$ cat src/rtl/ltt_pkg.sv
// Shared types and default sizing for the ltt_sequencer block.
// Holds the FSM state enum and the default operand width / threshold.
package ltt_pkg;

    localparam int unsigned DefaultW      = 4;
    localparam int unsigned DefaultThresh = 2;

    typedef enum logic [1:0] {
        StIdle,
        StCount,
        StResp
    } state_e;

endpackage

$ cat src/rtl/below_thresh.sv
// Unsigned "value < THRESH" comparator, shared by the accept and count stages.
module below_thresh
    import ltt_pkg::*;
#(
    parameter int unsigned W      = DefaultW,
    parameter int unsigned THRESH = DefaultThresh
) (
    input  logic [W-1:0] value,
    output logic         below
);

    // Compare at 32 bits so THRESH may exceed the operand range.
    assign below = (32'(value) < THRESH);

endmodule

$ cat src/rtl/ltt_sequencer.sv
// Two-requester round-robin sequencer: counts an operand down to THRESH and
// returns the number of decrements plus a ">= THRESH" flag.
module ltt_sequencer
    import ltt_pkg::*;
#(
    parameter int unsigned W      = DefaultW,
    parameter int unsigned THRESH = DefaultThresh
) (
    input  logic         clk,
    input  logic         rst_n,
    input  logic         req0_valid,
    input  logic [W-1:0] req0_data,
    output logic         req0_ready,
    input  logic         req1_valid,
    input  logic [W-1:0] req1_data,
    output logic         req1_ready,
    output logic         res_valid,
    input  logic         res_ready,
    output logic         res_id,
    output logic [W-1:0] res_steps,
    output logic         res_ge,
    output logic         busy
);

    // THRESH of zero means every operand is already done on arrival.
    localparam bit NoThresh = (THRESH == 0);

    state_e       state_q, state_d;
    logic [W-1:0] cnt_q, cnt_d;
    logic [W-1:0] steps_q, steps_d;
    logic         id_q, id_d;
    logic         ge_q, ge_d;
    logic         rr_q, rr_d;

    logic         grant_any;
    logic         grant;
    logic [W-1:0] cmp_value;
    logic         below;
    logic         count_done;

    always_comb begin
        grant_any = req0_valid | req1_valid;
        if (req0_valid && req1_valid) begin
            grant = rr_q;
        end else begin
            grant = req1_valid;
        end
    end

    // One comparator: granted operand while idle, running count otherwise.
    assign cmp_value  = (state_q == StIdle) ? (grant ? req1_data : req0_data) : cnt_q;
    assign count_done = below | NoThresh;

    below_thresh #(
        .W      (W),
        .THRESH (THRESH)
    ) u_below (
        .value (cmp_value),
        .below (below)
    );

    always_comb begin
        state_d    = state_q;
        cnt_d      = cnt_q;
        steps_d    = steps_q;
        id_d       = id_q;
        ge_d       = ge_q;
        rr_d       = rr_q;
        req0_ready = 1'b0;
        req1_ready = 1'b0;

        unique case (state_q)
            StIdle: begin
                if (grant_any) begin
                    req0_ready = ~grant;
                    req1_ready = grant;
                    cnt_d      = cmp_value;
                    steps_d    = '0;
                    id_d       = grant;
                    ge_d       = ~below;
                    state_d    = StCount;
                end
            end
            StCount: begin
                if (count_done) begin
                    state_d = StResp;
                end else begin
                    cnt_d   = cnt_q - W'(1);
                    steps_d = steps_q + W'(1);
                end
            end
            StResp: begin
                if (res_ready) begin
                    rr_d    = ~id_q;
                    state_d = StIdle;
                end
            end
            default: begin
                state_d = StIdle;
            end
        endcase
    end

    always_ff @(posedge clk or negedge rst_n) begin
        if (!rst_n) begin
            state_q <= StIdle;
            cnt_q   <= '0;
            steps_q <= '0;
            id_q    <= 1'b0;
            ge_q    <= 1'b0;
            rr_q    <= 1'b0;
        end else begin
            state_q <= state_d;
            cnt_q   <= cnt_d;
            steps_q <= steps_d;
            id_q    <= id_d;
            ge_q    <= ge_d;
            rr_q    <= rr_d;
        end
    end

    assign res_valid = (state_q == StResp);
    assign busy      = (state_q != StIdle);
    assign res_id    = id_q;
    assign res_steps = steps_q;
    assign res_ge    = ge_q;

endmodule

$ cat config.mk
export PLATFORM = asap7
export DESIGN_NAME = ltt_sequencer
export DESIGN_NICKNAME = d
export VERILOG_FILES = /design/src/rtl/ltt_pkg.sv /design/src/rtl/below_thresh.sv /design/src/rtl/ltt_sequencer.sv
export SDC_FILE = /design/constraint.sdc
export NUM_CORES = 1
export LEC_CHECK = 0
export ABC_AREA = 1
export BUFFER_PORTS_ARGS = -buffer_cell BUFx2_ASAP7_75t_R
export CAP_MARGIN = 15
export CORE_UTILIZATION = 58
export CORNER = BC
export CTS_BUF_LIST = BUFx4_ASAP7_75t_R BUFx8_ASAP7_75t_R BUFx16f_ASAP7_75t_R
export CTS_CLUSTER_SIZE = 8
export DETAILED_ROUTE_END_ITERATION = 16
export PLACE_DENSITY_LB_ADDON = 0.2
export SETUP_SLACK_MARGIN = 5.0
export SYNTH_ARGS = -nofsm -noshare
export SYNTH_HDL_FRONTEND = slang
export SYNTH_HIERARCHICAL = 1
export SYNTH_MINIMUM_KEEP_SIZE = 0
export SYNTH_SLANG_ARGS = --single-unit
$ cat constraint.sdc
# times in ps, capacitances in fF
create_clock -name clk -period 660 [get_ports clk]
set_input_delay 33 -clock clk [delete_from_list [all_inputs] [get_ports clk]]
set_output_delay 33 -clock clk [all_outputs]
set_load 2 [all_outputs]
-- Yosys cells after proc, flatten, opt, wreduce, memory -nomap -nowiden
Index checks and enable logic that the tools add are counted.
- register bits: 13
- $lt $le $gt $ge: 1
- reductions and logical operators: 8
- $add $sub $neg: 2
- muxes and demuxes: 17
- bitwise gates (word level): 4
- equal/unequal tests: 6
- operators with widths (cell ; number):
    $mux 4 ; 6
    $pmux 4 s2 ; 2
    $mux 2 ; 3
    $ne 2x2->1 const B ; 3
    $pmux 2 s3 ; 1
    $reduce_and 3->1 ; 2
    $mux 1 ; 5
    $add 4x1->4 const B ; 1
    $lt 4x2->1 const B ; 1
    $reduce_and 2->1 ; 2
    $reduce_bool 2->1 ; 2
    $sub 4x1->4 const B ; 1
    $not 1->1 ; 3
    $eq 2x1->1 const B ; 1
    $eq 2x2->1 const B ; 1
    $logic_not 2->1 ; 1
    $ne 2x1->1 const B ; 1
    $logic_and 1x1->1 ; 1
    $or 1x1->1 ; 1

-- Depth between registers and ports, before layout
Gate-level depths: netlist of run 1.
- depth in word-level cells: 7
- gate-level depth with buffers: 11
- gate-level depth less buffers: 11

-- Hierarchy
The synthesis of run 1 kept the hierarchy.
- modules (own cells, without submodules) (module ; cells each ; times used ; area each (um^2)):
    ltt_sequencer ; 98 ; 1 ; 12.918
    below_thresh ; 1 ; 1 ; 0.292

-- Worst setup path after synthesis of run 1
No wires, ideal clock.
- path type: reg2reg
- start point: register rr_q
- end point: register cnt_q[1]
- slack: 424.9 ps
- data required time: 645.2 ps
- setup time: 14.8 ps
- arrival time: 220.3 ps
- clock period less this slack: 235.1 ps
- stages on the path, launching flop included: 11
- cell sequence: DFFASRHQNx1 AOI21x1 INVx1 AO21x1 OA22x2 NOR3x2 NOR2x2 NOR2x2 INVx6 OR2x2 NAND2x2
- word-level cells in the longest chain between the ends: 6
- elaborated cells between the ends (all ways): 8
- classes of those cells: 1 x order compare; 1 x eq/ne; 5 x mux; 1 x reduce/logical
- RTL lines (item ; RTL line ; text):
    start: declaration ; ltt_sequencer.sv:33 ; logic rr_q, rr_d;
    start signal: assignment ; ltt_sequencer.sv:118 ; rr_q <= rr_d;
    $mux 1 ; ltt_sequencer.sv:43 ; if (req0_valid && req1_valid) begin
    $mux 4 (2 in series) ; ltt_sequencer.sv:51 ; assign cmp_value = (state_q == StIdle) ? (grant ? req1_data : req0_data) : cnt_q;
    via cmp_value[3] ; ltt_sequencer.sv:37 ; logic [W-1:0] cmp_value;
    $lt 4x2->1 ; below_thresh.sv:13 ; assign below = (32'(value) < THRESH);
    via below ; ltt_sequencer.sv:38 ; logic below;
    $ne 2x2->1 (no line) ; - ;
    $reduce_and 3->1 (no line) ; - ;
    end signal: assignment ; ltt_sequencer.sv:114 ; cnt_q <= cnt_d;
    end: declaration ; ltt_sequencer.sv:29 ; logic [W-1:0] cnt_q, cnt_d;
The timed path passes the listed nets, and every way through them passes these cells. The select of a mux whose other input is x is not followed.
A chain may end at the register's enable or synchronous reset.

-- Worst setup path after layout of run 1
Ends and elaborated chain as after synthesis.

==> results.json, run 1 <==
{
  "outcome": "finished clean",
  "drive_gt1_frac": 0.353,
  "grt_pass1_wl_um": 380,
  "cp_data_arrival_time_ps": 275,
  "layout_setup_ws_ps": 408,
  "p_per_area_mw_per_mm2": 14700,
  "grt-ovfl-total": 0,
  "rrSetupSlack_ps": 408,
  "initial_utilization": 0.603,
  "rsz0062_at_grt": "false",
  "pin_count": 23,
  "fin_crit_sh": 0.381,
  "drv_slew": 0,
  "worstReg2RegStart": "rr_q$_DFFE_PN0P_",
  "wl_m4_um": 20,
  "preCtsSetupSlack_ps": 408,
  "cp_data_required_time_ps": 683,
  "cts_resized": 0,
  "grt_use_total": 0.0678,
  "crit_fanout": 7,
  "antennaDiodeCount": 0,
  "drv_cap": 0,
  "cts-buffers-inserted": 3,
  "firstDrtPassIters": 2,
  "fillers": 115,
  "fp.coreArea_um2": 21.6,
  "place_hpwl_um": 186,
  "worstSetupEndpointType": "flip-flop",
  "yosys_warnings": 33,
  "routed_wl_um": 217,
  "reg2reg_depth": 10,
  "die_height_um": 6.74,
  "first_global_vias": 915,
  "grt_max_degree": 14,
  "fp.dieW_um": 6.74,
  "top_layer": "M5",
  "die_area_um2": 45.4,
  "whs_ps": 9.38,
  "start_kind": "flip-flop",
  "insertion_delay_ps": 37,
  "syn-instance-count": 97,
  "rows": 17,
  "drt_iter0_drc": 12,
  "max_stage_delay_ps": 55,
  "drtAntennaViolNets": 0,
  "utilization": 0.770,
  "seqCellArea_um2": 4.93,
  "max_freq_ghz": 3.97,
  "path_cells": "AOI21x1, INVx1, AO21x1, OA22x2, NOR3x2, NOR2x2, NOR2x2, INVx6, OR2x2, NAND2x2",
  "p_leak_nw": 7.81,
  "slew_headroom": 0.855,
  "vias": 929,
  "cts_max_level": 1,
  "fin_nets": 150,
  "setup_tns_ps": 0,
  "slowest_stage": "DFFASRHQNx1",
  "port_buffers": 22,
  "area_delta_synth_final_pct": 27.7,
  "multi_input_area_um2": 7.10,
  "cpMostUsedCell": "NOR2x2",
  "path_clk_slew_ps": 13,
  "drc": 0,
  "finClkSkew_ps": 1.70,
  "reg2reg_to": "cnt_q[1]$_DFFE_PN0P_",
  "ctsHoldBuffers": 1,
  "finalSetupViolCount": 0,
  "gp_congestion": 0.473,
  "hold_path.class": "in -> async",
  "min_period_ps": 252,
  "peakVddDrop_v": 0.00522,
  "vias_per_cell": 5.46,
  "routed-wl-m3_um": 103,
  "avgSynthCellArea_um2": 0.134,
  "postCtsSetupBuffers": 0,
  "cts.sinks": 13,
  "worstSetupPathType": "reg -> reg",
  "hold_violations": 0,
  "m2_length_um": 81,
  "cts-root-buf": "BUFx4",
  "drt-wirelength-per-cell_um": 1.28,
  "tightest_slew_ps": 46.6,
  "syn_area_um2": 13.0,
  "clockBufferDepth": 2,
  "cts_tree": "done"
}
## critical path: cells and delay by family, from the launching register on
kind / cells / cell delay, ps
buffers and inverters: 2 / 24
AO/OA/AOI/OAI: 3 / 75
AND/OR/NAND/NOR: 5 / 81
flip-flops: 1 / 55
## power by group
group	leakage, nW	internal (mW)	total (mW)	switching, mW
clock	0.304	0.0144	0.0244	0.00998
sequential	1.50	0.0517	0.0665	0.0148
combinational	6.00	0.0612	0.154	0.0928
total	7.81	0.127	0.245	0.118
## worst max path at each step
stage,start,end,depth (start not counted)
floorplan,rr_q$_DFFE_PN0P_,cnt_q[1]$_DFFE_PN0P_,10
global placement,req1_valid,cnt_q[1]$_DFFE_PN0P_,12
detailed placement,req1_valid,cnt_q[1]$_DFFE_PN0P_,12
CTS,rr_q$_DFFE_PN0P_,cnt_q[1]$_DFFE_PN0P_,10
global route,rr_q$_DFFE_PN0P_,cnt_q[1]$_DFFE_PN0P_,10
finish,rr_q$_DFFE_PN0P_,cnt_q[1]$_DFFE_PN0P_,10
## through the flow
| step | cells | area (um^2) | power, mW |
|---|---|---|---|
| 6_report | 170 | 16.6 | 0.245 |
| 3_3_place_gp | 165 | 16.1 | 0.219 |
| 3_5_place_dp | 165 | 16.1 | 0.222 |
| 4_1_cts | 170 | 16.6 | 0.246 |
| 5_1_grt | 170 | 16.6 | 0.254 |
| 2_1_floorplan | 109 | 13.5 | 0.198 |
## placed cells by master (no fill, tap or decap)
master,instances
INVx6,1
AO32x1,1
OR2x2,1
OA21x2,1
NAND2x2,3
AND3x1,1
NAND2x1,10
DFFASRHQNx1,13
BUFx4,4
OAI21x1,7
BUFx2,23
AO21x1,7
NOR3x2,1
AND2x2,5
NOR2x2,3
AOI211x1,2
TIEHIx1,13
AND4x2,1
OA22x2,1
AOI21x1,6
INVx1,16
NOR2x1,10
OAI22x1,2
XOR2x2,2
INVx2,2
## metal layers
layer  vias up  GRT usage
M1         372          -
M4          16     0.0262
M2         486      0.154
M3          55      0.126
M6           0          0
M7           -          0
M5           0     0.0279
## state kept, by name, indices dropped and copies added, names as in the netlist
name	count
res_ge	1
state_q	2
res_id	1
cnt_q	4
rr_q	1
res_steps	4
## area by class of cell
| class | count | share of cell area |
|---|---|---|
| Tap cell | 34 | 0.0597 |
| Clock buffer | 4 | 0.0246 |
| Multi-Input combinational cell | 64 | 0.428 |
| Tie cell | 13 | 0.0342 |
| Inverter | 19 | 0.0562 |
| Timing Repair Buffer | 23 | 0.101 |
| Sequential cell | 13 | 0.297 |
No activity file was read; power rests on OpenSTA's default activity.
==> run 2: changes to the inputs <==
--- a/config.mk
+++ b/config.mk
@@ -5,10 +5,11 @@
 export SDC_FILE = /design/constraint.sdc
 export NUM_CORES = 1
 export LEC_CHECK = 0
-export ABC_AREA = 1
+export ABC_AREA = 0
 export BUFFER_PORTS_ARGS = -buffer_cell BUFx2_ASAP7_75t_R
 export CAP_MARGIN = 15
-export CORE_UTILIZATION = 58
+export CORE_ASPECT_RATIO = 0.7
+export CORE_UTILIZATION = 48
 export CORNER = BC
 export CTS_BUF_LIST = BUFx4_ASAP7_75t_R BUFx8_ASAP7_75t_R BUFx16f_ASAP7_75t_R
 export CTS_CLUSTER_SIZE = 8
==> constraint.sdc (replaced) <==
# times in ps, capacitances in fF
create_clock -name clk -period 219 [get_ports clk]
set_input_delay 10.95 -clock clk [delete_from_list [all_inputs] [get_ports clk]]
set_output_delay 10.95 -clock clk [all_outputs]
set_load 2 [all_outputs]
==> run 2 against run 1 <==
The flow now finishes with violations (setup timing). Die area rose by 15%. Combinational power grew to 3.5 times the previous value. Sequential share of layout area shrank 1.6 points. Sequential cell count is the same. Cell area rose by 5.6%. Non-clock buffer count is 16 higher. Final cell count grew 4.1%. Clock skew is 0.35 ps lower. Power grew to 3.3 times the previous value. Count of clock-buffer cells in the layout unchanged. Critical path type unchanged. Largest cell class unchanged. Highest routed layer unchanged.
==> results.json, run 2 <==
{
  "rrSetupSlack_ps": -6,
  "grt-ovfl-total": 0,
  "cts_tree": "done",
  "worstReg2RegStart": "rr_q$_DFFE_PN0P_",
  "path_buf_inv": 0,
  "finClkSkew_ps": 1.35,
  "firstDrtPassIters": 2,
  "drc": 0,
  "gp_congestion": 0.473,
  "area_delta_synth_final_pct": 34.6,
  "fin_crit_sh": 1.03,
  "hold_start": "req1_data[0]",
  "vias": 1060,
  "layout_commonest_cell": "BUFx2",
  "max_stage_delay_ps": 50,
  "drive_gt1_frac": 0.449,
  "rows": 15,
  "die_height_um": 6.36,
  "hold_depth": 4,
  "syn-instance-count": 97,
  "reg2reg_depth": 8,
  "whs_endpoint": "cnt_q[0]$_DFFE_PN0P_",
  "antennaDiodeCount": 0,
  "clockBufferDepth": 2,
  "slowest_stage": "DFFASRHQNx1",
  "max_freq_ghz": 4.43,
  "peakVddDrop_v": 0.00829,
  "yosys_warnings": 33,
  "insertion_delay_ps": 37,
  "layout_common_cells": "BUFx2, INVx1, DFFASRHQNx1, TIEHIx1, BUFx3",
  "m2_length_um": 95,
  "start_kind": "flip-flop",
  "cp_data_arrival_time_ps": 249,
  "drv_slew": 0,
  "slew_headroom": 0.853,
  "initial_utilization": 0.523,
  "hold_path.class": "in -> reg",
  "whs_ps": 4.34,
  "vias_per_cell": 5.99,
  "path_clk_slew_ps": 13,
  "drt-wirelength-per-cell_um": 1.48,
  "p_leak_nw": 9.18,
  "routed_wl_um": 262,
  "layout_setup_ws_ps": -6.50,
  "drtAntennaViolNets": 0,
  "hold_violations": 0,
  "avgSynthCellArea_um2": 0.134,
  "fin_nets": 161,
  "setup_tns_ps": -18.7,
  "path_cells": "NAND2x2, AND3x1, AO211x2, OA21x2, NOR3x2, OR5x1, OA211x2, OAI21x1",
  "port_buffers": 22,
  "p_per_area_mw_per_mm2": 46100,
  "grt_pass1_wl_um": 434,
  "place_hpwl_um": 205,
  "cp_data_required_time_ps": 242,
  "cts-buffers-inserted": 3,
  "min_period_ps": 225,
  "worstSetupEndpointType": "flip-flop",
  "tightest_slew_ps": 47.0,
  "fp.dieW_um": 8.23,
  "finalSetupViolCount": 3,
  "path_delay_family": "simple AND/OR/NAND/NOR gates",
  "rsz0062_at_grt": "true",
  "cts.sinks": 13,
  "violations": "setup timing",
  "syn_area_um2": 13.0,
  "cts-root-buf": "BUFx4",
  "fp.coreArea_um2": 24.9,
  "drv_cap": 0,
  "grt_use_total": 0.0660,
  "drt_iter0_drc": 22,
  "wl_m4_um": 25,
  "pin_count": 23,
  "worstSetupPathType": "reg -> reg",
  "crit_fanout": 6,
  "die_area_um2": 52.3,
  "routed-wl-m3_um": 126,
  "reg2reg_to": "cnt_q[2]$_DFFE_PN0P_",
  "grt_max_degree": 14,
  "first_global_vias": 1009,
  "cts_max_level": 1,
  "outcome": "complete, but fails checks"
}
run 2: routing by layer:
| metal | vias to the layer above | part of all wire | global-route usage |
|---|---|---|---|
| M1 | 418 | - | - |
| M2 | 562 | 0.36 | 0.143 |
| M3 | 60 | 0.48 | 0.122 |
| M4 | 20 | 0.095 | 0.0317 |
| M5 | 0 | 0.053 | 0.0299 |
| M6 | 0 | 0 | 0 |
| M7 | - | 0 | 0 |
run 2: through the flow:
stage                     area (um^2)  cells  utilization  total power [mW]  setup WS, ps
final                            17.5    177        0.704             0.808         -6.50
after global routing             17.5    177        0.704             0.836         -12.8
after CTS                        17.5    177        0.701             0.801         -6.62
after detailed placement         16.4    166        0.658             0.710         -8.74
after global placement           16.4    166        0.658             0.702         -4.77
after floorplan                  13.7    109            -             0.615         -11.9
run 2: how the worst max path moves through the flow:
stage                      startpoint                        to  slack [ps]  depth (start not counted)
6_report             rr_q$_DFFE_PN0P_      cnt_q[2]$_DFFE_PN0P_          -6                          8
5_1_grt              rr_q$_DFFE_PN0P_      cnt_q[2]$_DFFE_PN0P_         -13                          8
4_1_cts              rr_q$_DFFE_PN0P_      cnt_q[2]$_DFFE_PN0P_          -7                          8
3_5_place_dp         rr_q$_DFFE_PN0P_      cnt_q[2]$_DFFE_PN0P_          -9                          8
3_3_place_gp         rr_q$_DFFE_PN0P_      cnt_q[2]$_DFFE_PN0P_          -5                          8
2_1_floorplan  state_q[1]$_DFFE_PN0P_  res_steps[1]$_DFFE_PN0P_         -12                         11
run 2: area by class of cell:
| class | instances | area (um^2) |
|---|---|---|
| tap | 30 | 0.875 |
| sequential | 13 | 4.93 |
| fill | 146 | 7.39 |
| tie | 13 | 0.569 |
| inverter | 17 | 0.846 |
| multi-input combinational | 61 | 6.84 |
| clock buffer | 4 | 0.408 |
| timing repair buffer | 39 | 3.08 |
run 2: repair_timing:
action | CTS | global route
pin swaps | 5 | 2
setup buffers | 2 | 0
setup endpoints to repair | 8 | 8
gates resized for setup | 2 | 1
hold endpoints to repair | 16 | 0
hold buffers | 5 | 0
run 2: report_power, final:
part / total (mW) / internal, mW / switching [mW]
sequential: 0.196 / 0.157 / 0.0389
clock: 0.0736 / 0.0434 / 0.0302
combinational: 0.539 / 0.269 / 0.270
run 2: worst reg2reg max path: cells and delay by family, from the launching register on:
family	cells	stage delay [ps]
AND/OR/NAND/NOR	4	89
AO/OA/AOI/OAI	4	74
flip-flops	1	50
